<file path="src/rtl/freq_meter_pkg.sv">
// Shared definitions for the gated frequency meter: FSM encoding,
// default sizing constants and the input synchronizer depth.
package freq_meter_pkg;

  // Two-state controller: idle, or counting inside a gate window.
  typedef enum logic {
    ST_IDLE = 1'b0,
    ST_GATE = 1'b1
  } state_t;

  // Board clock and the 1 s gate that makes the result read directly in Hz.
  localparam int DEF_CLK_HZ      = 50_000_000;
  localparam int DEF_GATE_CYCLES = DEF_CLK_HZ;
  // 2^26-1 exceeds the highest countable rate (CLK_HZ/2) for a 1 s gate.
  localparam int DEF_CNT_W       = 26;

  // Number of flops in the metastability synchronizer.
  localparam int SYNC_STAGES     = 2;

  // Width needed to hold gate positions 1..gate_cycles.
  function automatic int gate_cnt_width(input int gate_cycles);
    return $clog2(gate_cycles + 1);
  endfunction

endpackage

</file>
<file path="src/rtl/freq_meter_gate_sync_edge_det.sv">
// Input conditioning for the frequency meter: 2-flop synchronizer,
// optional 3-sample majority filter, then a rising-edge pulse.
// Optional feature macro: FREQ_METER_DEGLITCH_EN (majority filter, +2 cycles
// latency, rejects single-cycle pulses).
module sync_edge_det
  import freq_meter_pkg::*;
(
  input  logic Clk50MHz,
  input  logic Rst_n,
  input  logic async_in,
  output logic edge_out
);

  logic [SYNC_STAGES-1:0] sync_reg;
  logic                   level;
  logic                   level_d_reg;

  // Shift the asynchronous input through the synchronizer chain.
  always_ff @(posedge Clk50MHz or negedge Rst_n) begin
    if (!Rst_n) begin
      sync_reg <= '0;
    end else begin
      sync_reg <= {sync_reg[SYNC_STAGES-2:0], async_in};
    end
  end

`ifdef FREQ_METER_DEGLITCH_EN
  logic [1:0] hist_reg;
  logic       filt_reg;
  logic       sync_out;
  logic       majority;

  assign sync_out = sync_reg[SYNC_STAGES-1];
  // Two-of-three vote: a level must persist for two samples to pass.
  assign majority = (sync_out & hist_reg[0]) |
                    (sync_out & hist_reg[1]) |
                    (hist_reg[0] & hist_reg[1]);

  // Keep the last two synchronized samples and register the vote.
  always_ff @(posedge Clk50MHz or negedge Rst_n) begin
    if (!Rst_n) begin
      hist_reg <= '0;
      filt_reg <= 1'b0;
    end else begin
      hist_reg <= {hist_reg[0], sync_out};
      filt_reg <= majority;
    end
  end

  assign level = filt_reg;
`else
  assign level = sync_reg[SYNC_STAGES-1];
`endif

  // Delay the conditioned level by one cycle for edge detection.
  always_ff @(posedge Clk50MHz or negedge Rst_n) begin
    if (!Rst_n) begin
      level_d_reg <= 1'b0;
    end else begin
      level_d_reg <= level;
    end
  end

  assign edge_out = level & ~level_d_reg;

endmodule

</file>
<file path="src/rtl/freq_meter_gate.sv">
// Gated frequency meter: counts rising edges of SigIn over GATE_CYCLES
// clocks and publishes the count in Freq with a one-cycle FreqValid pulse.
// Gates run back-to-back while Enable is high; Enable low aborts a gate.
// Optional feature macro: FREQ_METER_DEGLITCH_EN (see sync_edge_det).
module freq_meter_gate
  import freq_meter_pkg::*;
#(
  parameter int CLK_HZ      = DEF_CLK_HZ,
  parameter int GATE_CYCLES = CLK_HZ,
  parameter int CNT_W       = DEF_CNT_W
) (
  input  logic             Clk50MHz,
  input  logic             Rst_n,
  input  logic             Enable,
  input  logic             SigIn,
  output logic [CNT_W-1:0] Freq,
  output logic             FreqValid,
  output logic             Overflow,
  output logic             Busy
);

  localparam int              GC_W      = gate_cnt_width(GATE_CYCLES);
  localparam logic [GC_W-1:0] GATE_LAST = GC_W'(GATE_CYCLES);
  localparam logic [GC_W-1:0] GATE_ONE  = GC_W'(1);
  localparam logic [CNT_W-1:0] CNT_MAX  = '1;

  state_t           state_reg, state_next;
  logic [GC_W-1:0]  gate_cnt_reg, gate_cnt_next;
  logic [CNT_W-1:0] edge_cnt_reg, edge_cnt_next;
  logic             sat_reg, sat_next;
  logic [CNT_W-1:0] freq_reg, freq_next;
  logic             ovf_reg, ovf_next;
  logic             valid_reg, valid_next;

  logic             sig_edge;
  logic [CNT_W-1:0] cnt_upd;
  logic             sat_upd;

  sync_edge_det u_sync_edge_det (
    .Clk50MHz (Clk50MHz),
    .Rst_n    (Rst_n),
    .async_in (SigIn),
    .edge_out (sig_edge)
  );

  // Edge count including this cycle's edge, saturating at all-ones; the
  // saturation flag records an edge that could not be counted.
  always_comb begin
    cnt_upd = edge_cnt_reg;
    sat_upd = sat_reg;
    if (sig_edge) begin
      if (edge_cnt_reg != CNT_MAX) begin
        cnt_upd = edge_cnt_reg + CNT_W'(1);
      end else begin
        sat_upd = 1'b1;
      end
    end
  end

  // Next-state and output-register logic for the gate controller.
  always_comb begin
    state_next    = state_reg;
    gate_cnt_next = gate_cnt_reg;
    edge_cnt_next = edge_cnt_reg;
    sat_next      = sat_reg;
    freq_next     = freq_reg;
    ovf_next      = ovf_reg;
    valid_next    = 1'b0;
    unique case (state_reg)
      ST_IDLE: begin
        if (Enable) begin
          state_next    = ST_GATE;
          gate_cnt_next = GATE_ONE;
          edge_cnt_next = '0;
          sat_next      = 1'b0;
        end
      end
      ST_GATE: begin
        if (gate_cnt_reg == GATE_LAST) begin
          // Closing cycle completes even if Enable has just dropped.
          freq_next     = cnt_upd;
          ovf_next      = sat_upd;
          valid_next    = 1'b1;
          gate_cnt_next = GATE_ONE;
          edge_cnt_next = '0;
          sat_next      = 1'b0;
          state_next    = Enable ? ST_GATE : ST_IDLE;
        end else if (!Enable) begin
          // Abort: partial count is discarded, published result untouched.
          state_next    = ST_IDLE;
          gate_cnt_next = GATE_ONE;
          edge_cnt_next = '0;
          sat_next      = 1'b0;
        end else begin
          gate_cnt_next = gate_cnt_reg + GATE_ONE;
          edge_cnt_next = cnt_upd;
          sat_next      = sat_upd;
        end
      end
      default: begin
        state_next = ST_IDLE;
      end
    endcase
  end

  // State, counters and published results.
  always_ff @(posedge Clk50MHz or negedge Rst_n) begin
    if (!Rst_n) begin
      state_reg    <= ST_IDLE;
      gate_cnt_reg <= GATE_ONE;
      edge_cnt_reg <= '0;
      sat_reg      <= 1'b0;
      freq_reg     <= '0;
      ovf_reg      <= 1'b0;
      valid_reg    <= 1'b0;
    end else begin
      state_reg    <= state_next;
      gate_cnt_reg <= gate_cnt_next;
      edge_cnt_reg <= edge_cnt_next;
      sat_reg      <= sat_next;
      freq_reg     <= freq_next;
      ovf_reg      <= ovf_next;
      valid_reg    <= valid_next;
    end
  end

  assign Freq      = freq_reg;
  assign FreqValid = valid_reg;
  assign Overflow  = ovf_reg;
  assign Busy      = (state_reg == ST_GATE);

endmodule

</file>
<file path="config.mk">
export PLATFORM = ihp-sg13g2
export DESIGN_NAME = freq_meter_gate
export DESIGN_NICKNAME = d
export VERILOG_FILES = /design/src/rtl/freq_meter_pkg.sv /design/src/rtl/freq_meter_gate_sync_edge_det.sv /design/src/rtl/freq_meter_gate.sv
export SDC_FILE = /design/constraint.sdc
export NUM_CORES = 1
export LEC_CHECK = 0
export BUFFER_PORTS_ARGS = -buffer_cell sg13g2_buf_4
export CAP_MARGIN = 20
export CORE_MARGIN = 25
export CORE_UTILIZATION = 34
export CTS_BUF_LIST = sg13g2_buf_8 sg13g2_buf_16
export DETAILED_ROUTE_END_ITERATION = 7
export SYNTH_ARGS = -nofsm -noshare
export SYNTH_HDL_FRONTEND = slang
export SYNTH_HIERARCHICAL = 1
export SYNTH_SLANG_ARGS = --single-unit
</file>
<file path="constraint.sdc">
create_clock -name Clk50MHz -period 2.1 [get_ports Clk50MHz]
set_clock_uncertainty 0.1 [all_clocks]
set_input_delay 0.42 -clock Clk50MHz [delete_from_list [all_inputs] [get_ports Clk50MHz]]
set_output_delay 0.42 -clock Clk50MHz [all_outputs]
set_load 0.02 [all_outputs]
</file>
## After elaboration in Yosys (flattened, before gate mapping)

Index checks and enable logic that the tools add are counted.

| cells by class | value |
|---|---|
| multiply operators | 0 |
| eq/ne operators | 3 |
| shift-type cells | 0 |
| bitwise logic cells | 3 |
| mux-type cells | 19 |
| reductions and logical operators | 1 |
| magnitude comparators | 0 |
| div/mod/pow operators | 0 |
| add/sub/neg operators | 2 |

Operators with widths:

| kind | number |
|---|---|
| two-way mux 26 bit | 8 |
| case mux 26 bit (2 select lines) | 2 |
| adder 26 x 1 -> 26 bit, second input constant | 2 |
| equality test 26 bit, second input constant | 1 |
| != test 26 bit, second input constant | 1 |
| two-way mux 1 bit | 8 |
| != test 2 bit, second input constant | 1 |
| NOT 1 bit | 2 |
| case mux 1 bit (2 select lines) | 1 |
| AND reduction 2 bit | 1 |
| bitwise AND 1 bit | 1 |

| storage, ports and cells | value |
|---|---|
| memories | 0 |
| input port bits | 4 |
| memory bits (writable) | 0 |
| flip-flop bits (word level) | 85 |
| latch bits | 0 |
| memory bits (read-only) | 0 |
| logic and storage cells | 37 |

## Depth between registers and ports, before layout

Gate-level depths: netlist (run 1).

| depth | value |
|---|---|
| word-level depth | 6 |
| mapped depth | 11 |
| mapped depth without buffers | 7 |

## Modules after synthesis

Netlist (run 1), hierarchy kept.

By module, submodules not included:

| module | seq. area each (µm²) | instances | cells an instance | area each (µm²) |
|---|---|---|---|---|
| freq_meter_gate | 4017.1 | 1 | 551 | 8357.9 |
| sync_edge_det | 147.0 | 1 | 4 | 159.7 |

## Least setup slack after synthesis (run 1)

Ideal clock, no wire load.

| timing path | value |
|---|---|
| path kind | register to register |
| start point | reg edge_cnt_reg[7] |
| end point | reg freq_reg[12] (netlist: Freq[12]) |
| stages on the path, launching flop included | 12 |
| slack | 510 ps |
| data required time | 1874 ps |
| clock period less this slack | 1590 ps |
| data arrival time | 1364 ps |
| setup time | 126 ps |
| path buffers | 5 |
| cells stage by stage | dfrbpq_1 -> buf_8 -> nand4_1 -> or4_1 -> buf_4 -> nor3_2 -> and2_1 -> buf_8 -> nor2_2 -> buf_8 -> buf_16 -> a22oi_1 |

| on the way | value |
|---|---|
| word-level cells in the longest chain between the ends | 3 |
| elaborated cells on any way between the ends | 4 |
| classes of those cells | add/sub: 1; eq/ne: 1; mux: 2 |

RTL lines:

| item | line | RTL |
|---|---|---|
| from (decl) | freq_meter_gate.sv:29 | `logic [CNT_W-1:0] edge_cnt_reg, edge_cnt_next;` |
| from (signal assigned) | freq_meter_gate.sv:119 | `edge_cnt_reg <= edge_cnt_next;` |
| adder 26 x 1 -> 26 bit / != test 26 bit (equally long branches) | freq_meter_gate.sv:53, freq_meter_gate.sv:52 |  |
| two-way mux 26 bit (*) | freq_meter_gate.sv:52 | `if (edge_cnt_reg != CNT_MAX) begin` |
| two-way mux 26 bit (*) | freq_meter_gate.sv:51 | `if (sig_edge) begin` |
| to (signal assigned) | freq_meter_gate.sv:121 | `freq_reg <= freq_next;` |
| to (decl) | freq_meter_gate.sv:31 | `logic [CNT_W-1:0] freq_reg, freq_next;` |

Mark *: on every way between the ends. The rest lies on a longest branch, timed or not.
A chain may end at the register's enable or synchronous reset.

## Final worst setup path (run 1)

| timing path | value |
|---|---|
| start point | reg gate_cnt_reg[13] |
| end point | reg edge_cnt_reg[13] |

| on the way | value |
|---|---|
| word-level cells in the longest chain between the ends | 3 |

RTL lines:

| item | line | RTL |
|---|---|---|
| from (decl) | freq_meter_gate.sv:28 | `logic [GC_W-1:0] gate_cnt_reg, gate_cnt_next;` |
| from (signal assigned) | freq_meter_gate.sv:118 | `gate_cnt_reg <= gate_cnt_next;` |
| equality test 26 bit | freq_meter_gate.sv:79 | `if (gate_cnt_reg == GATE_LAST) begin` |
| two-way mux 26 bit | freq_meter_gate.sv:79 |  |
| case mux 26 bit (2 select lines) | freq_meter_gate.sv:69 | `unique case (state_reg)` |

Every way passes these cells.

==> flow_summary_export.csv, run 1 <==
group,metric,value,unit
worst_setup_path,cp_common_cell,"buf_1",
placement,io_buffers,32,
detailed_routing,drtIter0Drc,267,
timing,setup_viol,0,
detailed_routing,firstDrtPassIters,4,
clocking,path_clk_slew,30,ps
detailed_routing,viasPerCell,6.55,
clocking,cts_sinks,85,
min_path,whs_path_depth,0,
worst_setup_path,slowest_delay,300,ps
clocking,cts_buffers,17,
synthesis,syn-num-nets,559,
worst_setup_path,path_max_fanout,8,
timing,slew_headroom,84.1,%
die,die-area,0.0434,mm2
worst_setup_path,cp_num_buf_inv,2,
global_routing,grt_antenna_before_repair,0,
worst_setup_path,cp.required,2180,ps
timing,worst_slew_pin_slew,398,ps
flow_run,cap_violations,0,
clocking,cts_buffer_depth,2,
timing,tns,0,ps
power,cellLeakagePower,0.965,uW
synthesis,synth_area,0.00852,mm2
synthesis,synthCells,555,
synthesis,syn_avg_cell_area,15.3,um2
clocking,htreeDepth,4,
die,die_w,208,um
detailed_routing,wl_metal4,479,um
outcome,violations,"fanout limit",
worst_setup_path,cp-end-kind,"flop",
power,ir_drop,6.18,mV
detailed_routing,remaining_drc_errors,0,
worst_setup_path,crit_family,"simple AND/OR/NAND/NOR gates",
layout,syn_to_final_growth,14.5,%
min_path,hp-start,"u_sync_edge_det/sync_reg[0]$_DFF_PN0_",
worst_setup_path,critPathLaunchType,"flop",
global_routing,grt_pass1_vias,4212,
clocking,postCtsHoldBufs,0,
timing,rsz0062_at_grt,"no",
global_routing,track_usage,5.22,%
worst_setup_path,reg2reg_to,"edge_cnt_reg[13]$_DFFE_PN0P_",
clocking,cts_root_buf,"buf_8",
placement,placed_cell_area,0.00894,mm2
detailed_routing,wl_metal3,6900,um
timing,hold_violations,0,
min_path,hp-class,"flop to flop",
power,power_density,410,mW/mm2
worst_setup_path,reg2reg_slack,330,ps
timing,drv_fanout,1,
detailed_routing,metal2Wirelength,8550,um
placement,gp_congestion,0.472,
worst_setup_path,path_class,"flop to flop",
worst_setup_path,reg2reg_depth,8,
detailed_routing,drt-total-wl,15900,um
detailed_routing,wire_per_inst,25.4,um
detailed_routing,via_count,4105,
min_path,min_to,"u_sync_edge_det/sync_reg[1]$_DFF_PN0_",
die,start_util,34.9,%
layout,drive_gt1_share,9.89,%
die,tap_cells,0,
worst_setup_path,path_cells,"and3_1, nand3_1, nor4_1, nor2_1, buf_1, buf_1, a21oi_1, o21ai_1",
die,boundaryPins,33,
synthesis,yosys_warnings,4,
die,dieHeight,208,um
worst_setup_path,slowest_stage,"nor4_1",
synthesis,ys_types,35,
placement,dp_hpwl,12300,um
clocking,clk_latency,300,ps
clocking,ctsResizeCount,0,
timing,min_period,1770,ps
clocking,postCtsSetupBuffers,0,
layout,final_area,0.00975,mm2
global_routing,grt_max_degree,17,
layout,antennaDiodeCount,0,
detailed_routing,detail-route-antenna-nets,0,
timing,final-max-slew-violation-count,0,
synthesis,synthFlopType,"dfrbpq_1",
worst_setup_path,reg2reg_from,"gate_cnt_reg[13]$_DFFE_PN0P_",
layout,layout.nets,622,
die,core,0.0244,mm2
global_routing,grt_pass1_wl,26500,um
timing,period_share,84.5,%
clocking,cts_tree,"built",
timing,fmax,564,MHz
synthesis,synth_seq_cells,85,
outcome,outcome,"finished with violations",
global_routing,grt_overflow,0,
worst_setup_path,arrival,1850,ps
die,fp-row-count,41,
synthesis,synth-seq-area-share,48.9,%
[cells in the mapped netlist, types with 2 or more instances]
cell / n / area [um2]
a21o_1: 6 / 76.2
a21oi_1: 45 / 408
a22oi_1: 28 / 304
and2_1: 14 / 127
and4_1: 7 / 102
buf_1: 31 / 225
buf_2: 13 / 118
buf_8: 4 / 94.3
dfrbpq_1: 85 / 4160
inv_1: 49 / 267
nand2_1: 42 / 305
nand2b_1: 5 / 45.4
nand3_1: 23 / 209
nand3b_1: 4 / 50.8
nand4_1: 20 / 218
nor2_1: 39 / 283
nor2b_1: 10 / 90.7
nor3_1: 9 / 81.6
nor3_2: 2 / 32.7
nor4_1: 12 / 131
nor4_2: 3 / 65.3
o21ai_1: 67 / 608
or2_1: 8 / 72.6
or3_1: 2 / 25.4
or4_1: 3 / 43.5
xnor2_1: 15 / 218
[where the power goes]
group	switching (uW)	internal (uW)	total, uW
Combinational	69.0	31.7	101
Clock	527	1150	1680
Sequential	10.0	2200	2210
Total	606	3390	4000
[cell usage in the layout, fill, tap and decap left out]
cell type and n:
dfrbpq_1 85, o21ai_1 67, inv_1 60, buf_1 57, a21oi_1 45, nand2_1 42
nor2_1 39, buf_4 32, a22oi_1 28, nand3_1 23, nand4_1 20, buf_16 16
xnor2_1 15, and2_1 14, nor4_1 12, nor2b_1 10, nor3_1 9, or2_1 8
and4_1 7, a21o_1 6, nand2b_1 5, buf_2 5, nand3b_1 4, or4_1 3
nor4_2 3, nor3_2 2, or3_1 2, and3_1 1, nand2_2 1, nor2_2 1
mux2_1 1, xor2_1 1, a221oi_1 1, buf_8 1, nor2b_2 1
[kinds of logic (layout without fill, tap and decap cells)]
family / after synthesis / after routing / share of synthesized area, %
muxes: 1 / 1 / 0.213
DFF: 85 / 85 / 48.9
and+or+nand+nor: 207 / 207 / 22.6
xor gates and xnor gates: 16 / 16 / 2.73
buffers and inverters: 99 / 171 / 8.97
AOI/OAI and AO/OA: 147 / 147 / 16.6
[per-layer routing]
metal / GRT usage (%) / vias up / share of wire, %
Metal1: - / 2121 / -
Metal2: 13.2 / 1895 / 54
Metal3: 8.22 / 89 / 43
Metal4: 0.0103 / 0 / 3.0
Metal5: 0 / - / 0
[layout make-up]
class	count	area [um2]
clock buffer	17	749
clock inverter	11	59.9
sequential	85	4160
inverter	49	267
fill	1536	14600
timing repair buffer	94	924
multi-input combinational	371	3590
[worst max-delay path by stage]
stage / start / to / slack, ps / cells past startpoint
2_1_floorplan: edge_cnt_reg[7]$_DFFE_PN0P_ / Freq[12]$_DFFE_PN0P_ / 510 / 11
3_3_place_gp: edge_cnt_reg[7]$_DFFE_PN0P_ / Freq[11]$_DFFE_PN0P_ / 380 / 8
3_5_place_dp: gate_cnt_reg[13]$_DFFE_PN0P_ / edge_cnt_reg[9]$_DFFE_PN0P_ / 350 / 8
4_1_cts: edge_cnt_reg[3]$_DFFE_PN0P_ / Freq[11]$_DFFE_PN0P_ / 340 / 8
5_1_grt: gate_cnt_reg[13]$_DFFE_PN0P_ / gate_cnt_reg[22]$_DFFE_PN0P_ / 180 / 8
6_report: gate_cnt_reg[13]$_DFFE_PN0P_ / edge_cnt_reg[13]$_DFFE_PN0P_ / 330 / 8
[through the flow]
stage / util [%] / hold slack, ps / std cells / setup slack [ps] / power [uW]
global route: 40.0 / 89.7 / 627 / 183 / 4110
finish: 40.0 / 92.3 / 627 / 326 / 4000
floorplan: - / 83.6 / 555 / 510 / 2280
detailed placement: 36.7 / 85.6 / 599 / 347 / 2340
global placement: 36.7 / 84.5 / 599 / 377 / 2330
CTS: 40.0 / 93.5 / 627 / 343 / 4030
Note: power is estimated with default switching activity, not from simulation.
==> inputs of run 2 (changes only) <==
==> constraint.sdc (replaced) <==
create_clock -name Clk50MHz -period 1.8 [get_ports Clk50MHz]
set_clock_uncertainty 0.1 [all_clocks]
set_input_delay 0.36 -clock Clk50MHz [delete_from_list [all_inputs] [get_ports Clk50MHz]]
set_output_delay 0.36 -clock Clk50MHz [all_outputs]
set_load 0.02 [all_outputs]
==> run 2 against run 1 <==
Hold slack lost 38 ps. The flow still finishes with violations (fanout limit). Non-clock buffer count grew 7. Largest power group unchanged. Clock power grew 16%. Count of clock-buffer cells in the layout is the same. Sequential share of layout area shrank 0.47 points. Total power grew 16%. First-iteration DRC count shrank 3.0%. Critical endpoint is now gate_cnt_reg[21]$_DFFE_PN0P_. Routed wire length grew 0.75%.
==> flow_summary_export.csv, run 2 (same netlist as run 1, synthesis figures left out) <==
group,metric,value,unit
flow_run,cap_violations,0,
placement,io_buffers,32,
timing,slew_headroom,84.5,%
timing,rsz0062_at_grt,"no",
layout,fillerInstances,1500,
die,die_w,208,um
global_routing,grt_pass1_vias,4132,
min_path,hp-start,"SigIn",
placement,gp_congestion,0.492,
power,p_switching,696,uW
worst_setup_path,crit_path_start,"gate_cnt_reg[13]$_DFFE_PN0P_",
clocking,cts_sinks,85,
layout,seq_area,0.00416,mm2
die,die-area,0.0434,mm2
worst_setup_path,cp-end-kind,"flop",
worst_setup_path,cp.required,1870,ps
timing,drv_fanout,1,
timing,tns,0,ps
layout,drive_gt1_share,11.5,%
worst_setup_path,critPathLaunchType,"flop",
power,ir_drop,7.22,mV
placement,pre_cts_slack,127,ps
outcome,violations,"fanout limit",
timing,worst_slack,143,ps
timing,worst_slew_pin_slew,387,ps
clocking,cts_tree,"built",
global_routing,grt_max_degree,17,
detailed_routing,remaining_drc_errors,0,
timing,fmax,603,MHz
detailed_routing,detail-route-antenna-nets,0,
power,swShare,14.9,%
detailed_routing,via_count,4161,
power,combPwrFrac,2.6,%
timing,period_share,92.1,%
clocking,cts_root_buf,"buf_8",
worst_setup_path,arrival,1730,ps
layout,layout_common_cells,"dfrbpq_1, o21ai_1, inv_1, buf_1, a21oi_1",
detailed_routing,drtIter0Drc,259,
power,power_density,472,mW/mm2
layout,post-route-util,40.4,%
power,cellLeakagePower,0.965,uW
timing,hold_violations,0,
timing,final-max-slew-violation-count,0,
clocking,htreeDepth,4,
die,start_util,34.9,%
detailed_routing,viasPerCell,6.56,
die,boundaryPins,33,
clocking,clk_latency,300,ps
detailed_routing,drt-total-wl,16100,um
power,clock_power_share,41.9,%
global_routing,track_usage,5.14,%
clocking,cts_buffers,17,
die,core,0.0244,mm2
layout,final_common_cell,"dfrbpq_1",
layout,antennaDiodeCount,0,
die,fp-row-count,41,
global_routing,grt_antenna_before_repair,0,
power,p_int,3960,uW
die,tap_cells,0,
layout,layout.nets,629,
clocking,cts_buffer_depth,2,
layout,multi_input_area,0.00361,mm2
power,p_seq_share,55.5,%
worst_setup_path,path_max_fanout,5,
timing,setup_viol,0,
die,dieHeight,208,um
layout,syn_to_final_growth,15.8,%
timing,hold_slack,54.4,ps
detailed_routing,firstDrtPassIters,4,
min_path,hp-class,"primary input to flop",
timing,min_period,1660,ps
worst_setup_path,path_class,"flop to flop",
detailed_routing,wire_per_inst,25.3,um
global_routing,grt_pass1_wl,26000,um
global_routing,grt_overflow,0,
placement,dp_hpwl,12300,um
clocking,path_clk_slew,30,ps
outcome,outcome,"finished with violations",
worst_setup_path,reg2reg_from,"gate_cnt_reg[13]$_DFFE_PN0P_",
-- run 2: power groups by stage --
| stage | Clock (uW) | Combinational (uW) | Sequential, uW |
|---|---|---|---|
| 3_3_place_gp | 0 | 117 | 2610 |
| 2_1_floorplan | 0 | 63.2 | 2600 |
| 3_5_place_dp | 0 | 120 | 2610 |
| 6_report | 1950 | 119 | 2580 |
| 4_1_cts | 1990 | 121 | 2580 |
| 5_1_grt | 2070 | 134 | 2580 |
-- run 2: metal layers --
metal,vias up,GRT usage [%],wire (um)
Metal1,2128,-,-
Metal2,1925,12.8,8320
Metal3,102,8.19,7160
Metal4,6,0.0411,559
Metal5,-,0,18
-- run 2: per-stage QoR --
step	power, uW	std cells	instance area, um2
floorplan	2670	555	8520
global placement	2720	606	9030
detailed placement	2730	606	9030
CTS	4690	634	9840
global route	4780	634	9860
finish	4650	634	9860
-- run 2: cell type report --
type                            count  share of cell area [%]
Timing Repair Buffer              101                    10.2
Inverter                           49                    2.70
Multi-Input combinational cell    371                    36.6
Clock inverter                     11                   0.607
Clock buffer                       17                    7.60
Sequential cell                    85                    42.2
-- run 2: worst max-delay path: stages (launching register included) --
cell and delay (ps):
dfrbpq_1 230, and3_1 210, nand3_1 140, buf_1 130
nor4_1 350, nand2_1 160, or3_1 160, nand3_1 50
-- run 2: what timing repair did --
action / in CTS / in global routing
endpoints found under the setup margin: 0 / 50
hold buffers: 0 / 0
setup buffers: 0 / 0
resized for setup: 0 / 2
-- run 2: worst paths after layout --
path                                                         end  slack (ps)  depth (start not counted)
max reg2reg                         gate_cnt_reg[21]$_DFFE_PN0P_         140                          7
max in group asynchronous                         Busy$_DFF_PN0_         890                          3
max                                 gate_cnt_reg[21]$_DFFE_PN0P_         140                          7
min reg2reg                u_sync_edge_det/sync_reg[1]$_DFF_PN0_          90                          0
min in group asynchronous           gate_cnt_reg[17]$_DFFE_PN0P_         180                          1
min                        u_sync_edge_det/sync_reg[0]$_DFF_PN0_          50                          1
==> inputs of run 3 (changes only) <==
==> constraint.sdc (replaced) <==
create_clock -name Clk50MHz -period 1.9 [get_ports Clk50MHz]
set_clock_uncertainty 0.1 [all_clocks]
set_input_delay 0.38 -clock Clk50MHz [delete_from_list [all_inputs] [get_ports Clk50MHz]]
set_output_delay 0.38 -clock Clk50MHz [all_outputs]
set_load 0.02 [all_outputs]
==> run 3 against run 2 <==
The run still ends with fanout limit unresolved. Sequential share of layout area grew 0.20 points. Total power down 5.0%. Non-clock buffer count fell by 2. Setup slack gained 3.4 ps. Largest cell class unchanged. Highest routed layer is now Metal4.
==> flow_summary_export.csv, run 3 (same netlist as run 1, synthesis figures left out) <==
group,metric,value,unit
power,swShare,15.2,%
placement,gp_congestion,0.488,
detailed_routing,viasPerCell,6.59,
power,cellLeakagePower,0.964,uW
power,p_int,3750,uW
die,dieHeight,208,um
power,ir_drop,10.9,mV
detailed_routing,detail-route-antenna-nets,0,
timing,tns,0,ps
global_routing,grt_max_degree,17,
die,boundaryPins,33,
timing,min_period,1750,ps
worst_setup_path,arrival,1830,ps
worst_setup_path,path_class,"flop to flop",
worst_setup_path,reg2reg_to,"Freq[18]$_DFFE_PN0P_",
global_routing,grt_antenna_before_repair,0,
die,start_util,34.9,%
die,tap_cells,0,
worst_setup_path,slowest_delay,330,ps
die,fp-row-count,41,
detailed_routing,wl_metal4,468,um
clocking,clk_latency,310,ps
die,core,0.0244,mm2
worst_setup_path,cp.required,1970,ps
timing,worst_slew_pin_slew,384,ps
detailed_routing,metal2Wirelength,8880,um
detailed_routing,firstDrtPassIters,4,
global_routing,grt_pass1_vias,4165,
timing,drv_fanout,1,
detailed_routing,wl_metal3,6950,um
worst_setup_path,reg2reg_slack,150,ps
power,p_switching,674,uW
timing,fmax,570,MHz
flow_run,cap_violations,0,
detailed_routing,remaining_drc_errors,0,
min_path,whs_path_depth,1,
layout,layout_common_cells,"dfrbpq_1, o21ai_1, inv_1, buf_1, a21oi_1",
worst_setup_path,critPathLaunchType,"flop",
layout,layout.nets,627,
placement,dp_hpwl,12400,um
clocking,postCtsSetupBuffers,0,
worst_setup_path,cp-end-kind,"flop",
outcome,violations,"fanout limit",
timing,final-max-slew-violation-count,0,
layout,fin_cells,632,
placement,io_buffers,32,
power,clock_power_share,42.2,%
power,p_seq_share,55.3,%
outcome,outcome,"finished with violations",
detailed_routing,via_count,4164,
worst_setup_path,slowest_stage,"or4_1",
layout,antennaDiodeCount,0,
global_routing,track_usage,5.15,%
placement,placedCellCount,604,
timing,hold_violations,0,
clocking,path_clk_slew,30,ps
timing,rsz0062_at_grt,"no",
clocking,cts_buffer_depth,2,
timing,setup_viol,0,
power,combPwrFrac,2.5,%
clocking,cts_tree,"built",
detailed_routing,drt-total-wl,16300,um
global_routing,grt_overflow,0,
detailed_routing,drtIter0Drc,250,
global_routing,grt_pass1_wl,25900,um
clocking,cts_root_buf,"buf_8",
timing,slew_headroom,84.7,%
layout,drive_gt1_share,10.3,%
clocking,postCtsHoldBufs,0,
die,die-area,0.0434,mm2
timing,period_share,92.3,%
worst_setup_path,reg2reg_depth,7,
detailed_routing,wire_per_inst,25.8,um
clocking,cts_sinks,85,
clocking,htreeDepth,4,
min_path,hp-class,"primary input to flop",
clocking,cts_buffers,17,
worst_setup_path,path_cells,"nand4_1, or4_1, nor3_2, and2_1, nor2_2, buf_1, a22oi_1",
min_path,min_to,"u_sync_edge_det/sync_reg[0]$_DFF_PN0_",
layout,fillerInstances,1517,
die,die_w,208,um
power,power_density,451,mW/mm2
min_path,hp-start,"SigIn",
worst_setup_path,reg2reg_from,"edge_cnt_reg[9]$_DFFE_PN0P_",
layout,final_common_cell,"dfrbpq_1",
layout,syn_to_final_growth,15.2,%
worst_setup_path,path_max_fanout,7,
run 3: cell types whose count changed in the layout (fill, tap and decap cells not counted):
cell	previous run	this run
nor4_2	5	3
nor4_1	10	12
buf_2	12	6
buf_1	55	59
run 3: repair_timing:
item,4_1_cts,5_1_grt
resized for setup,0,1
endpoints found under the setup margin,0,2
hold endpoints to repair,0,0
run 3: metal layers:
metal,up-vias,track usage [%],share of wire (%)
Metal5,-,0,0
Metal4,0,0.144,2.9
Metal3,110,7.56,43
Metal2,1923,13.6,54
Metal1,2131,-,-
run 3: critical path, delay by kind of cell (launching register included):
| kind | cells | cell delay (ps) |
|---|---|---|
| and+or+nand+nor | 5 | 1070 |
| DFF | 1 | 230 |
| buffers and inverters | 1 | 130 |
| AOI/OAI and AO/OA | 1 | 100 |
run 3: cell type report:
class / count / area [um2] / area share (%)
Sequential cell: 85 / 4160 / 42.4
Multi-Input combinational cell: 371 / 3590 / 36.6
Timing Repair Buffer: 99 / 985 / 10.0
Clock buffer: 17 / 749 / 7.63
Inverter: 49 / 267 / 2.72
Clock inverter: 11 / 59.9 / 0.610
run 3: through the flow:
step                      instance area, um2  power (uW)  worst slack (ps)  util (%)  hold slack [ps]
after floorplan                         8520        2530               310         -             83.6
after global placement                  9000        2580               142      36.9             85.1
after detailed placement                9000        2580               155      36.9             84.2
after CTS                               9810        4450               130      40.2             59.3
after global routing                    9820        4540              1.50      40.2             48.1
final                                   9820        4420               146      40.2             66.1
run 3: power groups by stage:
stage               Sequential [uW]  Clock [uW]  Combinational [uW]
floorplan                      2470           0                59.9
global placement               2470           0                 109
detailed placement             2470           0                 111
CTS                            2450        1890                 112
global route                   2450        1970                 124
finish                         2450        1860                 111
run 3: worst max-delay path by stage:
stage	startpoint	slack [ps]	endpoint
after floorplan	edge_cnt_reg[7]$_DFFE_PN0P_	310	Freq[12]$_DFFE_PN0P_
after CTS	edge_cnt_reg[9]$_DFFE_PN0P_	130	Freq[11]$_DFFE_PN0P_
after global routing	edge_cnt_reg[9]$_DFFE_PN0P_	1	edge_cnt_reg[3]$_DFFE_PN0P_
final	edge_cnt_reg[9]$_DFFE_PN0P_	150	Freq[18]$_DFFE_PN0P_
after global placement	edge_cnt_reg[3]$_DFFE_PN0P_	140	Freq[11]$_DFFE_PN0P_
after detailed placement	edge_cnt_reg[9]$_DFFE_PN0P_	150	Freq[11]$_DFFE_PN0P_
